The PDK used here is ASAP7 with modified .lib files: the timing, capacitance and power values were changed, while the .lef, .gds and wire RC files are unchanged. All results below are for the modified .lib, and differ from what the original PDK gives.

==> src/rtl/wb_queue.sv <==
// Writeback queue: two producers (mem, alu) into an in-order FIFO retiring one entry per cycle
// onto the A/D bank write ports. Define WBQ_BYPASS_EN to let results skip an empty queue.
module wb_queue #(
    parameter int unsigned DEPTH = 4
) (
    input  logic                     clk,
    input  logic                     rst,
    input  logic                     mem_valid,
    output logic                     mem_ready,
    input  logic                     mem_bank,
    input  logic [2:0]               mem_addr,
    input  logic [47:0]              mem_data,
    input  logic                     alu_valid,
    output logic                     alu_ready,
    input  logic                     alu_bank,
    input  logic [2:0]               alu_addr,
    input  logic [47:0]              alu_data,
    output logic                     weA,
    output logic [2:0]               waddrA,
    output logic [47:0]              wdataA,
    output logic                     weD,
    output logic [2:0]               waddrD,
    output logic [47:0]              wdataD,
    output logic [7:0]               pendA,
    output logic [7:0]               pendD,
    output logic [$clog2(DEPTH):0]   count
);

    localparam int unsigned AW = $clog2(DEPTH);
    localparam int unsigned CW = AW + 1;

    typedef struct packed {
        logic        bank;
        logic [2:0]  addr;
        logic [47:0] data;
    } entry_t;

    entry_t          r_mem [DEPTH];
    logic [AW-1:0]   r_head;
    logic [AW-1:0]   r_tail;
    logic [CW-1:0]   r_count;

    logic [CW-1:0]   w_free;
    logic            w_mem_fire;
    logic            w_alu_fire;
    logic            w_deq;
    logic            w_byp_mem;
    logic            w_byp_alu;
    logic            w_enq_mem;
    logic            w_enq_alu;
    logic            w_out_valid;
    entry_t          w_out;
    entry_t          w_mem_ent;
    entry_t          w_alu_ent;
    logic [AW-1:0]   w_off;
    logic [AW-1:0]   w_idx;

    assign w_free    = CW'(DEPTH) - r_count;
    assign mem_ready = !rst && (w_free >= CW'(1));
    assign alu_ready = !rst && ((w_free >= CW'(2)) || ((w_free >= CW'(1)) && !mem_valid));

    assign w_mem_fire = mem_valid && mem_ready;
    assign w_alu_fire = alu_valid && alu_ready;
    assign w_deq      = !rst && (r_count != '0);
    assign w_mem_ent  = '{bank: mem_bank, addr: mem_addr, data: mem_data};
    assign w_alu_ent  = '{bank: alu_bank, addr: alu_addr, data: alu_data};

`ifdef WBQ_BYPASS_EN
    // Empty queue: the older result goes straight to the bank, any second one is queued.
    assign w_byp_mem = (r_count == '0) && w_mem_fire;
    assign w_byp_alu = (r_count == '0) && w_alu_fire && !w_mem_fire;
`else
    assign w_byp_mem = 1'b0;
    assign w_byp_alu = 1'b0;
`endif

    assign w_enq_mem   = w_mem_fire && !w_byp_mem;
    assign w_enq_alu   = w_alu_fire && !w_byp_alu;
    assign w_out_valid = w_deq || w_byp_mem || w_byp_alu;
    assign w_out       = w_deq ? r_mem[r_head] : (w_byp_mem ? w_mem_ent : w_alu_ent);

    always_comb begin
        weA    = 1'b0;
        waddrA = '0;
        wdataA = '0;
        weD    = 1'b0;
        waddrD = '0;
        wdataD = '0;
        if (w_out_valid) begin
            if (w_out.bank) begin
                weD    = 1'b1;
                waddrD = w_out.addr;
                wdataD = w_out.data;
            end else if (w_out.addr != 3'd0) begin
                weA    = 1'b1;
                waddrA = w_out.addr;
                wdataA = w_out.data;
            end
        end
    end

    always_comb begin
        pendA = '0;
        pendD = '0;
        w_off = '0;
        w_idx = '0;
        if (!rst) begin
            for (int unsigned i = 0; i < DEPTH; i++) begin
                w_idx = AW'(i);
                w_off = w_idx - r_head;
                if ({1'b0, w_off} < r_count) begin
                    if (r_mem[w_idx].bank)
                        pendD[r_mem[w_idx].addr] = 1'b1;
                    else if (r_mem[w_idx].addr != 3'd0)
                        pendA[r_mem[w_idx].addr] = 1'b1;
                end
            end
        end
    end

    always_ff @(posedge clk) begin
        if (rst) begin
            r_head  <= '0;
            r_tail  <= '0;
            r_count <= '0;
        end else begin
            r_head  <= r_head + AW'(w_deq);
            r_tail  <= r_tail + AW'(w_enq_mem) + AW'(w_enq_alu);
            r_count <= r_count + CW'(w_enq_mem) + CW'(w_enq_alu) - CW'(w_deq);
        end
    end

    // Storage needs no reset; fire signals are already gated by rst via the readies.
    always_ff @(posedge clk) begin
        if (w_enq_mem)
            r_mem[r_tail] <= w_mem_ent;
        if (w_enq_alu)
            r_mem[r_tail + AW'(w_enq_mem)] <= w_alu_ent;
    end

    assign count = r_count;

endmodule

==> config.mk <==
export PLATFORM = asap7
export DESIGN_NAME = wb_queue
export DESIGN_NICKNAME = d
export VERILOG_FILES = /design/src/rtl/wb_queue.sv
export SDC_FILE = /design/constraint.sdc
export NUM_CORES = 1
export LEC_CHECK = 0
export BUFFER_PORTS_ARGS = -buffer_cell BUFx2_ASAP7_75t_R
export CAP_MARGIN = 20
export CORE_ASPECT_RATIO = 0.8
export CORE_MARGIN = 0.5
export CORE_UTILIZATION = 30
export CORNER = TC
export CTS_CLUSTER_SIZE = 25
export DETAILED_ROUTE_END_ITERATION = 6
export SYNTH_ARGS = -nofsm -noshare
export SYNTH_HDL_FRONTEND = slang
export SYNTH_SLANG_ARGS = --single-unit
export TC_NLDM_LIB_FILES = /design/modified/asap7sc7p5t_AO_RVT_TT_nldm_211120.lib /design/modified/asap7sc7p5t_INVBUF_RVT_TT_nldm_220122.lib /design/modified/asap7sc7p5t_OA_RVT_TT_nldm_211120.lib /design/modified/asap7sc7p5t_SIMPLE_RVT_TT_nldm_211120.lib /design/modified/asap7sc7p5t_SEQ_RVT_TT_nldm_220123.lib
==> constraint.sdc <==
# times in ps, capacitances in fF
create_clock -name clk -period 1130 [get_ports clk]
set_clock_uncertainty 10 [all_clocks]
set_input_delay 113 -clock clk [delete_from_list [all_inputs] [get_ports clk]]
set_output_delay 113 -clock clk [all_outputs]
set_load 2 [all_outputs]
==> asap7_excerpts/config.mk <==
# From asap7/config.mk (excerpt)
# A value set with ?= is a default, which the design's own settings replace.
export DONT_USE_CELLS          = *x1p*_ASAP7* *xp*_ASAP7*
export DONT_USE_CELLS          += SDF* ICG*
export MIN_ROUTING_LAYER       ?= M2
export MIN_CLK_ROUTING_LAYER   ?= M4
export MAX_ROUTING_LAYER       ?= M7
==> asap7_excerpts/tech.lef <==
# From asap7/lef/asap7_tech_1x_201209.lef (excerpt)
LAYER M1
  TYPE ROUTING ;
  DIRECTION VERTICAL ;
  PITCH 0.036 ;
  WIDTH 0.018 ;
END M1
LAYER M2
  TYPE ROUTING ;
  DIRECTION HORIZONTAL ;
  WIDTH 0.018 ;
  PITCH 0.045 0.036 ;
END M2
LAYER M3
  TYPE ROUTING ;
  DIRECTION VERTICAL ;
  PITCH 0.036 ;
  WIDTH 0.018 ;
END M3
LAYER M4
  TYPE ROUTING ;
  DIRECTION HORIZONTAL ;
  PITCH 0.048 ;
  WIDTH 0.024 ;
END M4
LAYER M5
  TYPE ROUTING ;
  DIRECTION VERTICAL ;
  PITCH 0.048 ;
  WIDTH 0.024 ;
END M5
LAYER M6
  TYPE ROUTING ;
  DIRECTION HORIZONTAL ;
  PITCH 0.064 ;
  WIDTH 0.032 ;
END M6
LAYER M7
  TYPE ROUTING ;
  DIRECTION VERTICAL ;
  PITCH 0.064 ;
  WIDTH 0.032 ;
  TYPE ROUTING ;
  DIRECTION VERTICAL ;
END M7
# From asap7/lef/asap7sc7p5t_28_R_1x_220121a.lef (excerpt)
SITE asap7sc7p5t
  CLASS CORE ;
  SIZE 0.054 BY 0.270 ;
END asap7sc7p5t
==> asap7_excerpts/setRC.tcl <==
# From asap7/setRC.tcl (excerpt)
# kohm/um and fF/um, for estimates until the routed wires are extracted.
set_layer_rc -layer M2 -resistance 4.62311E-02 -capacitance 1.84542E-01
set_layer_rc -layer M3 -resistance 3.63251E-02 -capacitance 1.53955E-01
set_layer_rc -layer M4 -resistance 2.03083E-02 -capacitance 1.89434E-01
set_layer_rc -layer M5 -resistance 1.93005E-02 -capacitance 1.71593E-01
set_layer_rc -layer M6 -resistance 1.18619E-02 -capacitance 1.76146E-01
set_layer_rc -layer M7 -resistance 1.25311E-02 -capacitance 1.47030E-01
set_wire_rc -signal -resistance 3.23151E-02 -capacitance 1.73323E-01
set_wire_rc -clock -resistance 5.13971E-02 -capacitance 1.44549E-01
==> asap7_excerpts/modified/cells.lib <==
/* modified .lib: these are not the original PDK's values */
/* An excerpt, not the whole library; the values are the modified ones that the flow read. It holds,
   for a selection of cell families, the type with the most total area after synthesis of run 1. It
   also covers part of the worst setup path after layout of run 1. Some of that path's arcs have
   their delay table, with only the index points near the path's slews and loads. Where several
   tables fit an arc's edges, the slowest sets its delay; tables that set no delay on this path are
   left out. The other tables are samples, cut to their first index points. All files have the units
   and conditions of the first. Other cells, attributes and tables are omitted. */
/* /design/modified/asap7sc7p5t_AO_RVT_TT_nldm_211120.lib (modified) */
library (asap7sc7p5t_AO_RVT_TT_nldm_211120) {
  delay_model : table_lookup;
  capacitive_load_unit (1,ff);
  leakage_power_unit : "1pW";
  time_unit : "1ps";
  voltage_unit : "1V";
  nom_voltage : 0.7;
  lu_table_template (delay_template_7x7_x1) {
    variable_1 : input_net_transition;
    variable_2 : total_output_net_capacitance;
  }
  power_lut_template (power_template_7x7_x1) {
    variable_1 : input_transition_time;
    variable_2 : total_output_net_capacitance;
  }
  cell (AO222x2_ASAP7_75t_R) {
    area : 0.17496;
    leakage_power () {
      value : 135.365;
    }
    pin (Y) {
      direction : output;
      function : "(A1 * A2) + (B1 * B2) + (C1 * C2)";
      internal_power () {
        related_pin : "C2";
        when : "(!A1 * !A2 * !B1 * !B2 * C1)";
        rise_power (power_template_7x7_x1) {
          index_1 ("5, 10, 20");
          index_2 ("1.44, 2.88");
          values ( \
            "0.155054, 0.161761", \
            "0.153126, 0.159522", \
            "0.145432, 0.150044" \
          );
        }
      }
    }
    pin (A1) {
      direction : input;
      capacitance : 0.53152;
      rise_capacitance : 0.52454;
      fall_capacitance : 0.53152;
    }
    pin (A2) {
      direction : input;
      capacitance : 0.499226;
      rise_capacitance : 0.49922;
      fall_capacitance : 0.499226;
    }
    pin (B1) {
      direction : input;
      capacitance : 0.528066;
      rise_capacitance : 0.52163;
      fall_capacitance : 0.528066;
    }
    pin (B2) {
      direction : input;
      capacitance : 0.484075;
      rise_capacitance : 0.484075;
      fall_capacitance : 0.482852;
    }
    pin (C1) {
      direction : input;
      capacitance : 0.57147;
      rise_capacitance : 0.57147;
      fall_capacitance : 0.570597;
    }
    pin (C2) {
      direction : input;
      capacitance : 0.529413;
      rise_capacitance : 0.529413;
      fall_capacitance : 0.522438;
    }
  }
  cell (AOI211x1_ASAP7_75t_R) {
    area : 0.17496;
    pin (Y) {
      direction : output;
      function : "(!A1 * !B * !C) + (!A2 * !B * !C)";
      timing () {
        related_pin : "B";
        timing_sense : negative_unate;
        timing_type : combinational;
        when : "(!A1 * A2 * !C)";
        cell_rise (delay_template_7x7_x1) {
          index_1 ("20, 40");
          index_2 ("1.44, 2.88");
          values ( \
            "31.0939, 43.5585", \
            "37.5439, 51.047" \
          );
        }
      }
    }
    pin (A1) {
      direction : input;
      capacitance : 0.796711;
      rise_capacitance : 0.78896;
      fall_capacitance : 0.796711;
    }
    pin (A2) {
      direction : input;
      capacitance : 0.877906;
      rise_capacitance : 0.862596;
      fall_capacitance : 0.877906;
    }
    pin (B) {
      direction : input;
      capacitance : 0.854252;
      rise_capacitance : 0.840954;
      fall_capacitance : 0.854252;
    }
    pin (C) {
      direction : input;
      capacitance : 0.935264;
      rise_capacitance : 0.935264;
      fall_capacitance : 0.934605;
    }
  }
}
/* /design/modified/asap7sc7p5t_INVBUF_RVT_TT_nldm_220122.lib (modified) */
library (asap7sc7p5t_INVBUF_RVT_TT_nldm_211120) {
  lu_table_template (delay_template_7x7_x1) {
    variable_1 : input_net_transition;
    variable_2 : total_output_net_capacitance;
  }
  cell (BUFx2_ASAP7_75t_R) {
    area : 0.0729;
    leakage_power () {
      value : 68.213;
    }
    pin (Y) {
      direction : output;
      function : "A";
      timing () {
        related_pin : "A";
        timing_sense : positive_unate;
        timing_type : combinational;
        cell_rise (delay_template_7x7_x1) {
          index_1 ("5, 10, 20");
          index_2 ("1.44, 2.88");
          values ( \
            "18.853, 22.5442", \
            "20.832, 24.4456", \
            "24.4285, 28.0665" \
          );
        }
      }
    }
    pin (A) {
      direction : input;
      capacitance : 0.357967;
      rise_capacitance : 0.357967;
      fall_capacitance : 0.357934;
    }
  }
  cell (INVx1_ASAP7_75t_R) {
    area : 0.04374;
    leakage_power () {
      value : 48.6009;
    }
    pin (Y) {
      direction : output;
      function : "!A";
    }
    pin (A) {
      direction : input;
      capacitance : 0.595131;
      rise_capacitance : 0.595131;
      fall_capacitance : 0.594861;
    }
  }
  cell (INVx2_ASAP7_75t_R) {
    area : 0.05832;
    pin (Y) {
      direction : output;
      function : "!A";
      timing () {
        related_pin : "A";
        timing_sense : negative_unate;
        timing_type : combinational;
        cell_fall (delay_template_7x7_x1) {
          index_1 ("160, 320");
          index_2 ("23.04, 46.08, 92.16");
          values ( \
            "84.3732, 123.54, 192.104", \
            "114.197, 167.887, 246.241" \
          );
        }
      }
    }
    pin (A) {
      direction : input;
      capacitance : 1.1451;
      rise_capacitance : 1.1451;
      fall_capacitance : 1.14395;
    }
  }
}
/* /design/modified/asap7sc7p5t_OA_RVT_TT_nldm_211120.lib (modified) */
library (asap7sc7p5t_OA_RVT_TT_nldm_211120) {
  lu_table_template (delay_template_7x7_x1) {
    variable_1 : input_net_transition;
    variable_2 : total_output_net_capacitance;
  }
  cell (OA211x2_ASAP7_75t_R) {
    area : 0.11664;
    leakage_power () {
      value : 71.3007;
    }
    pin (Y) {
      direction : output;
      function : "(A1 * B * C) + (A2 * B * C)";
      timing () {
        related_pin : "C";
        timing_sense : positive_unate;
        timing_type : combinational;
        when : "(A1 * A2 * B)";
        cell_fall (delay_template_7x7_x1) {
          index_1 ("160, 320");
          index_2 ("1.44, 2.88");
          values ( \
            "113.314, 119.335", \
            "155.13, 162.295" \
          );
        }
      }
    }
    pin (A1) {
      direction : input;
      capacitance : 0.434402;
      rise_capacitance : 0.429979;
      fall_capacitance : 0.434402;
    }
    pin (A2) {
      direction : input;
      capacitance : 0.460048;
      rise_capacitance : 0.459819;
      fall_capacitance : 0.460048;
    }
    pin (B) {
      direction : input;
      capacitance : 0.350493;
      rise_capacitance : 0.350493;
      fall_capacitance : 0.344919;
    }
    pin (C) {
      direction : input;
      capacitance : 0.359964;
      rise_capacitance : 0.359964;
      fall_capacitance : 0.352312;
    }
  }
}
/* /design/modified/asap7sc7p5t_SIMPLE_RVT_TT_nldm_211120.lib (modified) */
library (asap7sc7p5t_SIMPLE_RVT_TT_nldm_211120) {
  lu_table_template (delay_template_7x7_x1) {
    variable_1 : input_net_transition;
    variable_2 : total_output_net_capacitance;
  }
  power_lut_template (power_template_7x7_x1) {
    variable_1 : input_transition_time;
    variable_2 : total_output_net_capacitance;
  }
  cell (AND2x2_ASAP7_75t_R) {
    area : 0.08748;
    leakage_power () {
      value : 79.3866;
    }
    pin (Y) {
      direction : output;
      function : "(A * B)";
      timing () {
        related_pin : "A";
        timing_sense : positive_unate;
        timing_type : combinational;
        cell_rise (delay_template_7x7_x1) {
          index_1 ("160, 320");
          index_2 ("1.44, 2.88, 5.76");
          values ( \
            "40.2175, 44.2454, 50.8747", \
            "49.0145, 53.4503, 60.454" \
          );
        }
      }
      internal_power () {
        related_pin : "B";
        rise_power (power_template_7x7_x1) {
          index_1 ("5, 10");
          index_2 ("1.44, 2.88");
          values ( \
            "0.192607, 0.201326", \
            "0.188887, 0.197511" \
          );
        }
      }
    }
    pin (A) {
      direction : input;
      capacitance : 0.454326;
      rise_capacitance : 0.454326;
      fall_capacitance : 0.441897;
    }
    pin (B) {
      direction : input;
      capacitance : 0.494743;
      rise_capacitance : 0.494463;
      fall_capacitance : 0.494743;
    }
  }
  cell (FAx1_ASAP7_75t_R) {
    area : 0.20412;
    leakage_power () {
      value : 95.4851;
    }
    pin (CON) {
      direction : output;
      function : "(!A * !B) + (!A * !CI) + (!B * !CI)";
      timing () {
        related_pin : "A";
        timing_sense : negative_unate;
        timing_type : combinational;
        cell_rise (delay_template_7x7_x1) {
          index_1 ("5, 10");
          index_2 ("0.72, 1.44, 2.88");
          values ( \
            "19.8179, 25.6314, 37.1948", \
            "21.4687, 27.3376, 38.8869" \
          );
        }
      }
    }
    pin (SN) {
      direction : output;
      function : "(A * B * !CI) + (A * !B * CI) + (!A * B * CI) + (!A * !B * !CI)";
    }
    pin (A) {
      direction : input;
      capacitance : 1.2606;
      rise_capacitance : 1.25807;
      fall_capacitance : 1.2606;
    }
    pin (B) {
      direction : input;
      capacitance : 1.37773;
      rise_capacitance : 1.37714;
      fall_capacitance : 1.37773;
    }
    pin (CI) {
      direction : input;
      capacitance : 1.03118;
      rise_capacitance : 1.02969;
      fall_capacitance : 1.03118;
    }
  }
  cell (NAND2x1_ASAP7_75t_R) {
    area : 0.08748;
    leakage_power () {
      value : 41.9683;
    }
    pin (Y) {
      direction : output;
      function : "(!A) + (!B)";
      timing () {
        related_pin : "A";
        timing_sense : negative_unate;
        timing_type : combinational;
        cell_rise (delay_template_7x7_x1) {
          index_1 ("5, 10");
          index_2 ("0.72, 1.44");
          values ( \
            "8.50922, 10.9399", \
            "9.91585, 12.4263" \
          );
        }
      }
    }
    pin (A) {
      direction : input;
      capacitance : 0.821852;
      rise_capacitance : 0.821852;
      fall_capacitance : 0.791796;
    }
    pin (B) {
      direction : input;
      capacitance : 0.821975;
      rise_capacitance : 0.82074;
      fall_capacitance : 0.821975;
    }
  }
  cell (NOR2x1_ASAP7_75t_R) {
    area : 0.08748;
    leakage_power () {
      value : 52.5202;
    }
    pin (Y) {
      direction : output;
      function : "(!A * !B)";
      timing () {
        related_pin : "A";
        timing_sense : negative_unate;
        timing_type : combinational;
        cell_rise (delay_template_7x7_x1) {
          index_1 ("5, 10, 20");
          index_2 ("0.72, 1.44, 2.88");
          values ( \
            "7.78677, 10.1407, 14.778", \
            "9.04829, 11.4208, 16.0822", \
            "11.0512, 13.6912, 18.3776" \
          );
        }
      }
    }
    pin (A) {
      direction : input;
      capacitance : 0.821115;
      rise_capacitance : 0.790269;
      fall_capacitance : 0.821115;
    }
    pin (B) {
      direction : input;
      capacitance : 0.834088;
      rise_capacitance : 0.834088;
      fall_capacitance : 0.832062;
    }
  }
  cell (OR3x1_ASAP7_75t_R) {
    area : 0.08748;
    leakage_power () {
      value : 49.3933;
    }
    pin (Y) {
      direction : output;
      function : "(A) + (B) + (C)";
      timing () {
        related_pin : "A";
        timing_sense : positive_unate;
        timing_type : combinational;
        cell_rise (delay_template_7x7_x1) {
          index_1 ("5, 10");
          index_2 ("0.72, 1.44");
          values ( \
            "18.3605, 22.5837", \
            "20.673, 24.8882" \
          );
        }
      }
    }
    pin (A) {
      direction : input;
      capacitance : 0.449547;
      rise_capacitance : 0.449547;
      fall_capacitance : 0.447953;
    }
    pin (B) {
      direction : input;
      capacitance : 0.420327;
      rise_capacitance : 0.411725;
      fall_capacitance : 0.420327;
    }
    pin (C) {
      direction : input;
      capacitance : 0.420544;
      rise_capacitance : 0.411139;
      fall_capacitance : 0.420544;
    }
  }
  cell (TIELOx1_ASAP7_75t_R) {
    area : 0.04374;
    leakage_power () {
      value : 1.15891;
    }
    pin (L) {
      direction : output;
      function : "0";
    }
  }
  cell (XNOR2x2_ASAP7_75t_R) {
    area : 0.16038;
    leakage_power () {
      value : 170.307;
    }
    pin (Y) {
      direction : output;
      function : "(A * B) + (!A * !B)";
      timing () {
        related_pin : "A";
        timing_sense : positive_unate;
        timing_type : combinational;
        when : "B";
        cell_rise (delay_template_7x7_x1) {
          index_1 ("5, 10, 20");
          index_2 ("1.44, 2.88");
          values ( \
            "19.6628, 22.9812", \
            "20.6995, 24.0175", \
            "22.7182, 26.0251" \
          );
        }
      }
    }
    pin (A) {
      direction : input;
      capacitance : 0.914296;
      rise_capacitance : 0.910289;
      fall_capacitance : 0.914296;
    }
    pin (B) {
      direction : input;
      capacitance : 0.883927;
      rise_capacitance : 0.883927;
      fall_capacitance : 0.785624;
    }
  }
}
/* /design/modified/asap7sc7p5t_SEQ_RVT_TT_nldm_220123.lib (modified) */
library (asap7sc7p5t_SEQ_RVT_TT_nldm_220123) {
  lu_table_template (delay_template_7x7) {
    variable_1 : input_net_transition;
    variable_2 : total_output_net_capacitance;
  }
  power_lut_template (passive_power_template_7x1) {
    variable_1 : input_transition_time;
  }
  cell (DFFHQNx1_ASAP7_75t_R) {
    area : 0.2916;
    leakage_power () {
      value : 142.437;
    }
    pin (QN) {
      direction : output;
      function : "IQN";
    }
    pin (CLK) {
      direction : input;
      capacitance : 0.436757;
      rise_capacitance : 0.43651;
      fall_capacitance : 0.436757;
      internal_power () {
        when : "(!D * !QN)";
        fall_power (passive_power_template_7x1) {
          index_1 ("5, 10, 20");
          values ( \
            "0.80911, 0.804271, 0.795953" \
          );
        }
      }
    }
    pin (D) {
      direction : input;
      capacitance : 0.514116;
      rise_capacitance : 0.514116;
      fall_capacitance : 0.51125;
    }
    ff (IQN,IQNN) {
      clocked_on : "CLK";
      next_state : "!D";
    }
  }
  cell (DFFHQNx2_ASAP7_75t_R) {
    area : 0.30618;
    pin (QN) {
      direction : output;
      function : "IQN";
      timing () {
        related_pin : "CLK";
        timing_sense : non_unate;
        timing_type : rising_edge;
        cell_rise (delay_template_7x7) {
          index_1 ("5, 10, 20");
          index_2 ("46.08, 92.16");
          values ( \
            "133.85, 213.138", \
            "135.383, 214.673", \
            "138.198, 217.49" \
          );
        }
      }
    }
    pin (CLK) {
      direction : input;
      capacitance : 0.43687;
      rise_capacitance : 0.43687;
      fall_capacitance : 0.436555;
    }
    pin (D) {
      direction : input;
      capacitance : 0.514307;
      rise_capacitance : 0.514307;
      fall_capacitance : 0.511404;
    }
    ff (IQN,IQNN) {
      clocked_on : "CLK";
      next_state : "!D";
    }
  }
}
# results with the modified .lib
### The excerpt's cells in the synthesized netlist of run 1

Cells by type
* DFFHQNx1: number 215, area of all instances 62.694 um^2
* AO222x2: number 109, area of all instances 19.071 um^2
* AND2x2: number 171, area of all instances 14.959 um^2
* BUFx2: number 144, area of all instances 10.498 um^2
* INVx1: number 218, area of all instances 9.535 um^2
* OA211x2: number 56, area of all instances 6.532 um^2
* NAND2x1: number 60, area of all instances 5.249 um^2
* NOR2x1: number 59, area of all instances 5.161 um^2
* AOI211x1: number 6, area of all instances 1.050 um^2
* XNOR2x2: number 6, area of all instances 0.962 um^2
* FAx1: number 4, area of all instances 0.816 um^2
* OR3x1: number 6, area of all instances 0.525 um^2
* INVx2: number 3, area of all instances 0.175 um^2
* TIELOx1: number 1, area of all instances 0.044 um^2
* other types (24): number 481, area of all instances 55.579 um^2
* all cells: number 1539, area of all instances 192.850 um^2

### Cell delays on the worst setup path of the routed design of run 1

Loads are pin plus wire capacitance. Wire resistance can move a delay away from a plain table lookup.

* path kind: reg2out
* launch clock arrival: 85.5 ps

Arcs
* DFFHQNx2: pins CLK -> QN, transitions rise -> rise, input wire delay 0.0 ps, input slew 15.1 ps, fanout 61, output load 55.25 fF, cell delay 146.9 ps
* INVx2: pins A -> Y, transitions rise -> fall, input wire delay 2.8 ps, input slew 234.9 ps, fanout 55, output load 37.76 fF, cell delay 123.9 ps
* OA211x2: pins C -> Y, transitions fall -> fall, input wire delay 1.9 ps, input slew 175.2 ps, fanout 2, output load 1.55 fF, cell delay 117.7 ps
* AOI211x1: pins B -> Y, transitions fall -> rise, input wire delay 0.1 ps, input slew 27.2 ps, fanout 4, output load 2.24 fF, cell delay 40.5 ps
* OA31x2: pins B1 -> Y, transitions rise -> rise, input wire delay 0.2 ps, input slew 88.4 ps, fanout 49, output load 36.04 fF, cell delay 143.7 ps
* AND2x2: pins A -> Y, transitions rise -> rise, input wire delay 28.1 ps, input slew 246.1 ps, fanout 1, output load 0.92 fF, cell delay 43.4 ps
* BUFx2: pins A -> Y, transitions rise -> rise, input wire delay 0.1 ps, input slew 15.0 ps, fanout 1, output load 2.19 fF, cell delay 24.4 ps

* data arrival time: 759.5 ps
* required time: 1007.0 ps
* path slack: 247.5 ps

# results with the modified .lib
==> results of run 1 <==
[sequential cells by signal (all words and copies together), names as in the netlist]
name    count
r_head      2
count       3
r_mem     208
r_tail      2
[power by group through the flow]
| stage | Sequential [W] | Combinational (W) | Clock, W |
|---|---|---|---|
| floorplan | 0.000672 | 0.000551 | 0 |
| finish | 0.000694 | 0.000634 | 0.000175 |
| global route | 0.000700 | 0.000666 | 0.000182 |
| global placement | 0.000713 | 0.000615 | 0 |
| CTS | 0.000702 | 0.000623 | 0.000175 |
| detailed placement | 0.000713 | 0.000620 | 0 |
[kinds of logic after synthesis]
| group | Yosys count |
|---|---|
| buffers and inverters | 400 |
| other | 1 |
| AND/OR/NAND/NOR | 484 |
| adder cells (fa/ha/maj) | 5 |
| AO/OA/AOI/OAI | 427 |
| flip-flops | 215 |
| XOR/XNOR | 7 |
[stage by stage]
| step | total power (W) | instances | hold WS [ps] |
|---|---|---|---|
| 2_1_floorplan | 0.00122 | 1539 | 59.1 |
| 3_3_place_gp | 0.00133 | 1814 | 65.9 |
| 3_5_place_dp | 0.00133 | 1814 | 66.7 |
| 4_1_cts | 0.00150 | 1843 | 37.9 |
| 5_1_grt | 0.00155 | 1845 | 37.8 |
| 6_report | 0.00150 | 1845 | 40.9 |
[Yosys cell counts (all sizes together)]
cell type	instances	area [um2]
INV	221	9.71
DFFHQN	215	62.7
BUF	179	14.5
AND2	173	15.3
AO21	109	9.54
AO222	109	19.1
AND5	104	12.1
AO221	104	16.6
AND3	69	6.04
NAND2	60	5.25
NOR2	59	5.16
OA211	56	6.53
AO32	23	2.68
OA21	10	1.02
OR3	8	0.729
XNOR2	7	1.14
AOI211	6	1.05
FA	4	0.816
AND4	3	0.306
AOI21	3	0.350
NOR3	3	0.481
OA31	3	0.656
AO22	2	0.262
OAI21	2	0.233
OR2	2	0.175
OR4	2	0.204
MAJ	1	0.131
OR5	1	0.117
TIELO	1	0.0437
[worst paths after layout]
path / depth (start not counted) / endpoint / startpoint / slack (ps)
min: 2 / count[1] / rst / 41
max: 6 / wdataA[18] / r_head[1] / 248
min reg2reg: 2 / r_mem[0][10] / r_mem[0][10] / 67
max reg2reg: 5 / r_mem[0][16] / r_tail[1] / 481
[routing by layer]
metal  vias up  GRT usage  wire (um)
M1        5871          -          -
M4         185     0.0338        781
M6           0          0          2
M2        9013      0.244       2340
M3        1420      0.185       2610
M5          10     0.0247        243
M7           -          0          0
[area by class of cell]
cell class | instances | area share
sequential | 215 | 0.298
clock buffer | 28 | 0.0311
tap | 208 | 0.0288
clock inverter | 1 | 0.000277
timing repair buffer | 248 | 0.0933
inverter | 221 | 0.0465
multi-input combinational | 923 | 0.502
tie | 1 | 0.000207
==> results.toml, run 1 <==
[layout]
multi_input_area_um2 = 106
syn_to_final_growth_pct = 9.36
nNetsFinal = 1739
layout-drive-gt1-share = 0.458
antenna_cells = 0
final_util = 0.333
register_area_um2 = 62.8
nFillCells = 2899
mostFrequentLayoutCells = "BUFx2 (233), INVx1 (214), DFFHQNx1 (212), AND2x2 (171), AO222x2 (109)"
layout.cells.most_common = "BUFx2"
final_area_um2 = 211

[sta]
min_period_ps = 882
timing.final.ws_setup_ps = 248
rsz0062_at_grt = "false"
slew_violations = 76
hold_viol = 0
tightestPinTransition_ps = 347
slew_headroom = -0.0848
max_clock_freq_ghz = 1.13
report.final.setup_viol = 0
tns_ps = 0
fin_crit_sh = 0.781

[global_route]
overflow = 0
grt_pass1_wl_um = 8600
grt_usage = 0.0995
grt_pass1_vias = 14396
grt_max_degree = 129

[placement]
dpl.hpwl_um = 3560
dp_worst_setup_slack_ps = 336
globalplace.congestion = 0.566
place_area_um2 = 204
portBuffers = 231

[route]
drtAntennaViolNets = 0
totalWireLength_um = 5980
drc = 0
viasPerCell = 8.94
wl_per_cell_um = 3.24
drtIter0Drc = 479
drt_first_pass_iters = 4
detailroute.via_count = 16499

[synthesis]
syn-cell-area_um2 = 193
syn-num-nets = 1651
syn_inst = 1539
synth_fa_ha_area_frac = 0.00491
synth_comb_area_leader = "compound AO/OA/AOI/OAI gates"
syn_avg_cell_area_um2 = 0.125
synth-simple-area-share = 0.238
seq_area_frac_synth = 0.325
synth-seq-cells = 215
synthXorXnorAreaFrac = 0.00590
synth-compound-area-share = 0.301
yosysWarnings = 1
synth_cell_types = 38

[worst_setup_path]
worstPathArrival_ps = 759
critPathTopFamily = "compound AO/OA/AOI/OAI gates"
worst_path_max_delay_cell = "DFFHQNx2"
path_cells = "INVx2 -> OA211x2 -> AOI211x1 -> OA31x2 -> AND2x2 -> BUFx2"
crit_type = "flop to output pin"
cp-start-kind = "flop"
worstPathRequired_ps = 1007
slowest_delay_ps = 147
crit_buf_inv = 2
worstSetupEndpointType = "output pin"
critPathMaxFanout = 61

[power_and_ir_drop]
powerDensity_nw_per_um2 = 7120
p_leak_nw = 110
vdd_drop_max_v = 0.00187
swShare = 0.324
switching_power_w = 0.000487
p_clk_frac = 0.116
p_comb_frac = 0.422
sequentialPowerShare = 0.462
power.internal_w = 0.00102

[floorplanning]
core_area_um2 = 634
die-area_um2 = 695
rows = 83
boundaryPins = 233
fp.dieH_um = 23.7
chipWidth_um = 29.3
initial_core_util = 0.304

[hold_path]
worstHoldPathType = "input port to flop"

[clocking]
cts-root-buf = "BUFx8"
clkTransAtPathRegs_ps = 15
numClockSinks = 215
cts_tree = "done"
hold_buffers = 0
cts_buffers = 17
clk_latency_ps = 86
post-cts-setup-buffer-count = 0
clockBufferDepth = 3
cts_resized = 0
h-tree-depth = 1

[run_status]
outcome = "finished, violations left"
violations = "max-slew violations"

[job]
drv_cap = 0
(Power assumes the default switching activity.)
==> inputs of run 2 (changes only) <==
- clock period: 1130 -> 710 ps (I/O delays scaled with it)
# results with the modified .lib
==> results.toml, run 2 (same netlist as run 1, synthesis figures left out) <==
[clocking]
cts-root-buf = "BUFx8"
hold_buffers = 1
clk_latency_ps = 90
cts_buffers = 18
numClockSinks = 215
cts_tree = "done"
post-cts-setup-buffer-count = 0
cts_resized = 0
h-tree-depth = 1
clkTransAtPathRegs_ps = 16
clockBufferDepth = 3

[layout]
syn_to_final_growth_pct = 10.3
largest-register = "r_mem"
layout.cells.most_common = "BUFx2"
antenna_cells = 0
largest_reg_flops = 208
final_area_um2 = 213
mostFrequentLayoutCells = "BUFx2 (233), INVx1 (214), DFFHQNx1 (212), AND2x2 (171), AO222x2 (109)"
layout-drive-gt1-share = 0.461
nFillCells = 2889
nNetsFinal = 1747

[sta]
fin_crit_sh = 0.882
min_period_ps = 626
report.final.setup_viol = 0
slew_headroom = 0.200
tns_ps = 0
max_clock_freq_ghz = 1.60
hold_viol = 0
slew_violations = 0
tightestPinTransition_ps = 256
rsz0062_at_grt = "false"

[floorplanning]
die-area_um2 = 695
fp.dieH_um = 23.7
core_area_um2 = 634
rows = 83
initial_core_util = 0.304
chipWidth_um = 29.3
boundaryPins = 233

[power_and_ir_drop]
vdd_drop_max_v = 0.00292
powerDensity_nw_per_um2 = 11300
p_leak_nw = 111

[worst_setup_path]
reg2regPathDepth = 8
slowest_delay_ps = 104
crit_cells = 7
startpoint = "count[1]"
worstPathRequired_ps = 629
worstPathArrival_ps = 545
worstSetupEndpointType = "output pin"
crit_type = "flop to output pin"
critPathMaxFanout = 27
worst_path_max_delay_cell = "OA31x2"
crit_buf_inv = 2
cp-start-kind = "flop"
timing.rr.start = "count[1]"
r2r-end = "r_mem[3][33]"
critPathTopFamily = "compound AO/OA/AOI/OAI gates"
reg2reg_slack_ps = 181
path_cells = "AND2x4 -> AO21x1 -> AOI211x1 -> OA31x2 -> BUFx6f -> AND2x2 -> BUFx2"
crit_end = "wdataA[18]"

[hold_path]
worstHoldPathType = "input port to flop"
hold_path_startpoint = "rst"

[route]
drtAntennaViolNets = 0
drt_first_pass_iters = 6
detailroute.via_count = 16511
drtIter0Drc = 585
totalWireLength_um = 5880
drc = 0
viasPerCell = 8.90
wl_per_cell_um = 3.17

[global_route]
grt_pass1_vias = 14460
grt_max_degree = 125
grt_usage = 0.0984
grt_pass1_wl_um = 8570
overflow = 0

[placement]
globalplace.congestion = 0.557
dpl.hpwl_um = 3670
portBuffers = 231
place_area_um2 = 205

[run_status]
outcome = "finished, final reports clean"

[job]
drv_cap = 0
==> run 2: changes by cell type in the layout (fill, tap and decap cells not counted), sizes merged <==
| cell | previous run | this run |
|---|---|---|
| INV | 222 | 224 |
| BUF | 276 | 283 |
| CKINVDC | 0 | 1 |
==> run 2: worst min path at each step <==
stage	end	slack, ps	depth (start not counted)
global route	count[1]	9	3
finish	count[1]	12	3
floorplan	r_tail[1]	59	2
detailed placement	r_mem[3][0]	66	2
global placement	r_mem[3][0]	66	2
CTS	count[1]	9	3
==> run 2: power by group <==
group | switching, W | internal (W) | total (W) | leakage [nW]
combinational | 0.000543 | 0.000481 | 0.00102 | 74.9
clock | 0.000130 | 0.000169 | 0.000299 | 5.78
sequential | 0.000106 | 0.000978 | 0.00108 | 30.6
==> run 2: final cells by class <==
class	count	area [um2]	area share
tie	1	0.0437	0.000206
inverter	221	9.80	0.0461
clock inverter	4	0.554	0.00261
multi-input combinational	923	106	0.498
tap	208	6.07	0.0285
timing repair buffer	255	20.4	0.0961
sequential	215	62.8	0.295
clock buffer	28	7.01	0.0330
==> run 2: per-layer routing <==
layer	vias to the layer above	part of all wire	wire length [um]	global-route usage
M1	5889	-	-	-
M2	8945	0.40	2360	0.248
M3	1466	0.44	2580	0.183
M4	211	0.13	742	0.0314
M5	0	0.033	193	0.0184
M6	0	0	0	0
M7	-	0	0	0
==> run 2: stage by stage <==
step / worst slack, ps / util / power (W) / instances / hold WS, ps
CTS: 71.0 / 0.335 / 0.00241 / 1854 / 9.37
floorplan: 219 / - / 0.00195 / 1539 / 59.1
global route: 48.1 / 0.335 / 0.00248 / 1855 / 9.12
detailed placement: 143 / 0.323 / 0.00212 / 1821 / 66.2
finish: 84.0 / 0.335 / 0.00241 / 1855 / 12.0
global placement: 153 / 0.323 / 0.00211 / 1821 / 65.7
==> run 2: tightest hold or removal path, delay by kind of cell <==
kind	cells	cell delay (ps)
buffers and inverters	2	41
AND/OR/NAND/NOR	1	12
==> inputs of run 3 (changes only) <==
- CORE_UTILIZATION: 30 -> 53
- PLACE_DENSITY: unset -> 0.79
# results with the modified .lib
==> results.toml, run 3 (same netlist as run 1, synthesis figures left out) <==
[sta]
tightestPinTransition_ps = 350
report.final.setup_viol = 0
rsz0062_at_grt = "false"
min_period_ps = 634
slew_violations = 44
max_clock_freq_ghz = 1.58
fin_crit_sh = 0.892
slew_headroom = -0.0929
hold_viol = 0
tns_ps = 0
hold_ws_ps = 17.0

[clocking]
h-tree-depth = 1
post-cts-setup-buffer-count = 0
cts-root-buf = "BUFx8"
numClockSinks = 215
cts_resized = 0
cts_buffers = 17
clk_latency_ps = 88
clkTransAtPathRegs_ps = 15
cts_tree = "done"
clockBufferDepth = 3

[power_and_ir_drop]
p_leak_nw = 110
vdd_drop_max_v = 0.00437
powerDensity_nw_per_um2 = 11300

[run_status]
violations = "max-slew violations"
outcome = "finished, violations left"

[worst_setup_path]
worstPathRequired_ps = 629
crit_type = "flop to output pin"
cp-start-kind = "flop"
worstSetupEndpointType = "output pin"
slowest_delay_ps = 137
path_cells = "INVx1 -> OA211x2 -> AOI211x1 -> OA31x2 -> AND2x2 -> BUFx2"
worst_path_max_delay_cell = "OA31x2"
worstPathArrival_ps = 553
critPathMaxFanout = 49

[layout]
syn_to_final_growth_pct = 8.40
antenna_cells = 0
layout-drive-gt1-share = 0.460
final_util = 0.578
largest-register = "r_mem"
nNetsFinal = 1747
mostFrequentLayoutCells = "BUFx2 (232), INVx1 (215), DFFHQNx1 (213), AND2x2 (171), AO222x2 (109)"
fin_cells = 1771
layout.cells.most_common = "BUFx2"
nFillCells = 1853
largest_reg_flops = 208
final_area_um2 = 209

[route]
m2_length_um = 1770
wl_per_cell_um = 2.84
route.m3.wl_um = 2340
drtAntennaViolNets = 0
detailroute.via_count = 16356
drc = 0
dr_wl_m4_um = 780
totalWireLength_um = 5030
drt_first_pass_iters = 4
viasPerCell = 9.24
drtIter0Drc = 607

[global_route]
grt_pass1_vias = 14229
grt_usage = 0.144
overflow = 0
grt_pass1_wl_um = 7590
grt_max_degree = 126

[floorplanning]
rows = 63
fp.dieH_um = 18.1
boundaryPins = 233
initial_core_util = 0.533
core_area_um2 = 362
chipWidth_um = 22.3
die-area_um2 = 403

[placement]
place_area_um2 = 203
portBuffers = 231
globalplace.congestion = 0.564
dp_cells = 1741
dpl.hpwl_um = 3110

[job]
drv_cap = 0

[hold_path]
worstHoldPathType = "input port to flop"
==> run 3: changes by cell type in the layout (fill, tap and decap cells not counted), sizes merged <==
cell | previous run | this run
INV | 224 | 228
BUF | 283 | 277
==> run 3: metal layers <==
| metal | global-route usage | up-vias | part of all wire |
|---|---|---|---|
| M1 | - | 5886 | - |
| M5 | 0.0241 | 0 | 0.028 |
| M2 | 0.360 | 8687 | 0.35 |
| M3 | 0.285 | 1607 | 0.47 |
| M7 | 0 | - | 0 |
| M4 | 0.0343 | 176 | 0.15 |
| M6 | 0 | 0 | 0 |
==> run 3: power breakdown <==
| part | leakage, nW | internal [W] | switching (W) | total, W |
|---|---|---|---|---|
| registers | 30.6 | 0.000978 | 0.000105 | 0.00108 |
| logic | 74.8 | 0.000483 | 0.000531 | 0.00101 |
| clock network | 5.07 | 0.000138 | 0.000127 | 0.000264 |
==> run 3: worst paths after layout <==
path | from | endpoint | slack [ps] | depth (start not counted)
hold / removal | rst | count[0] | 17 | 3
setup / recovery | r_head[1] | wdataA[20] | 76 | 6
hold reg to reg | r_mem[0][38] | r_mem[0][38] | 68 | 2
setup reg to reg | count[2] | r_mem[1][47] | 192 | 8
==> run 3: area by class of cell <==
type	instances	area (um2)	share of cell area
inverters	221	9.75	0.0467
repair buffers	256	20.4	0.0976
tie cells	1	0.0437	0.000209
clock inverters	8	0.904	0.00432
clock buffers	21	5.57	0.0266
flip-flops and latches	215	62.7	0.300
multi-input cells	923	106	0.507
well taps	126	3.67	0.0176
==> run 3: critical path, delay by kind of cell, from the launching register on <==
kind	cells	cell delay, ps
DFF	1	50
buffers and inverters	2	81
AOI/OAI and AO/OA	3	276
and+or+nand+nor	1	41
==> run 3: timing repair <==
action                     4_1_cts  5_1_grt
setup endpoints to repair        0        0
hold endpoints to repair         2        0
hold buffers                     1        0
==> run 3: stage by stage <==
stage	setup WS [ps]	total power, W
6_report	76.3	0.00236
5_1_grt	52.6	0.00242
4_1_cts	76.9	0.00235
3_5_place_dp	157	0.00210
3_3_place_gp	160	0.00208
2_1_floorplan	219	0.00195
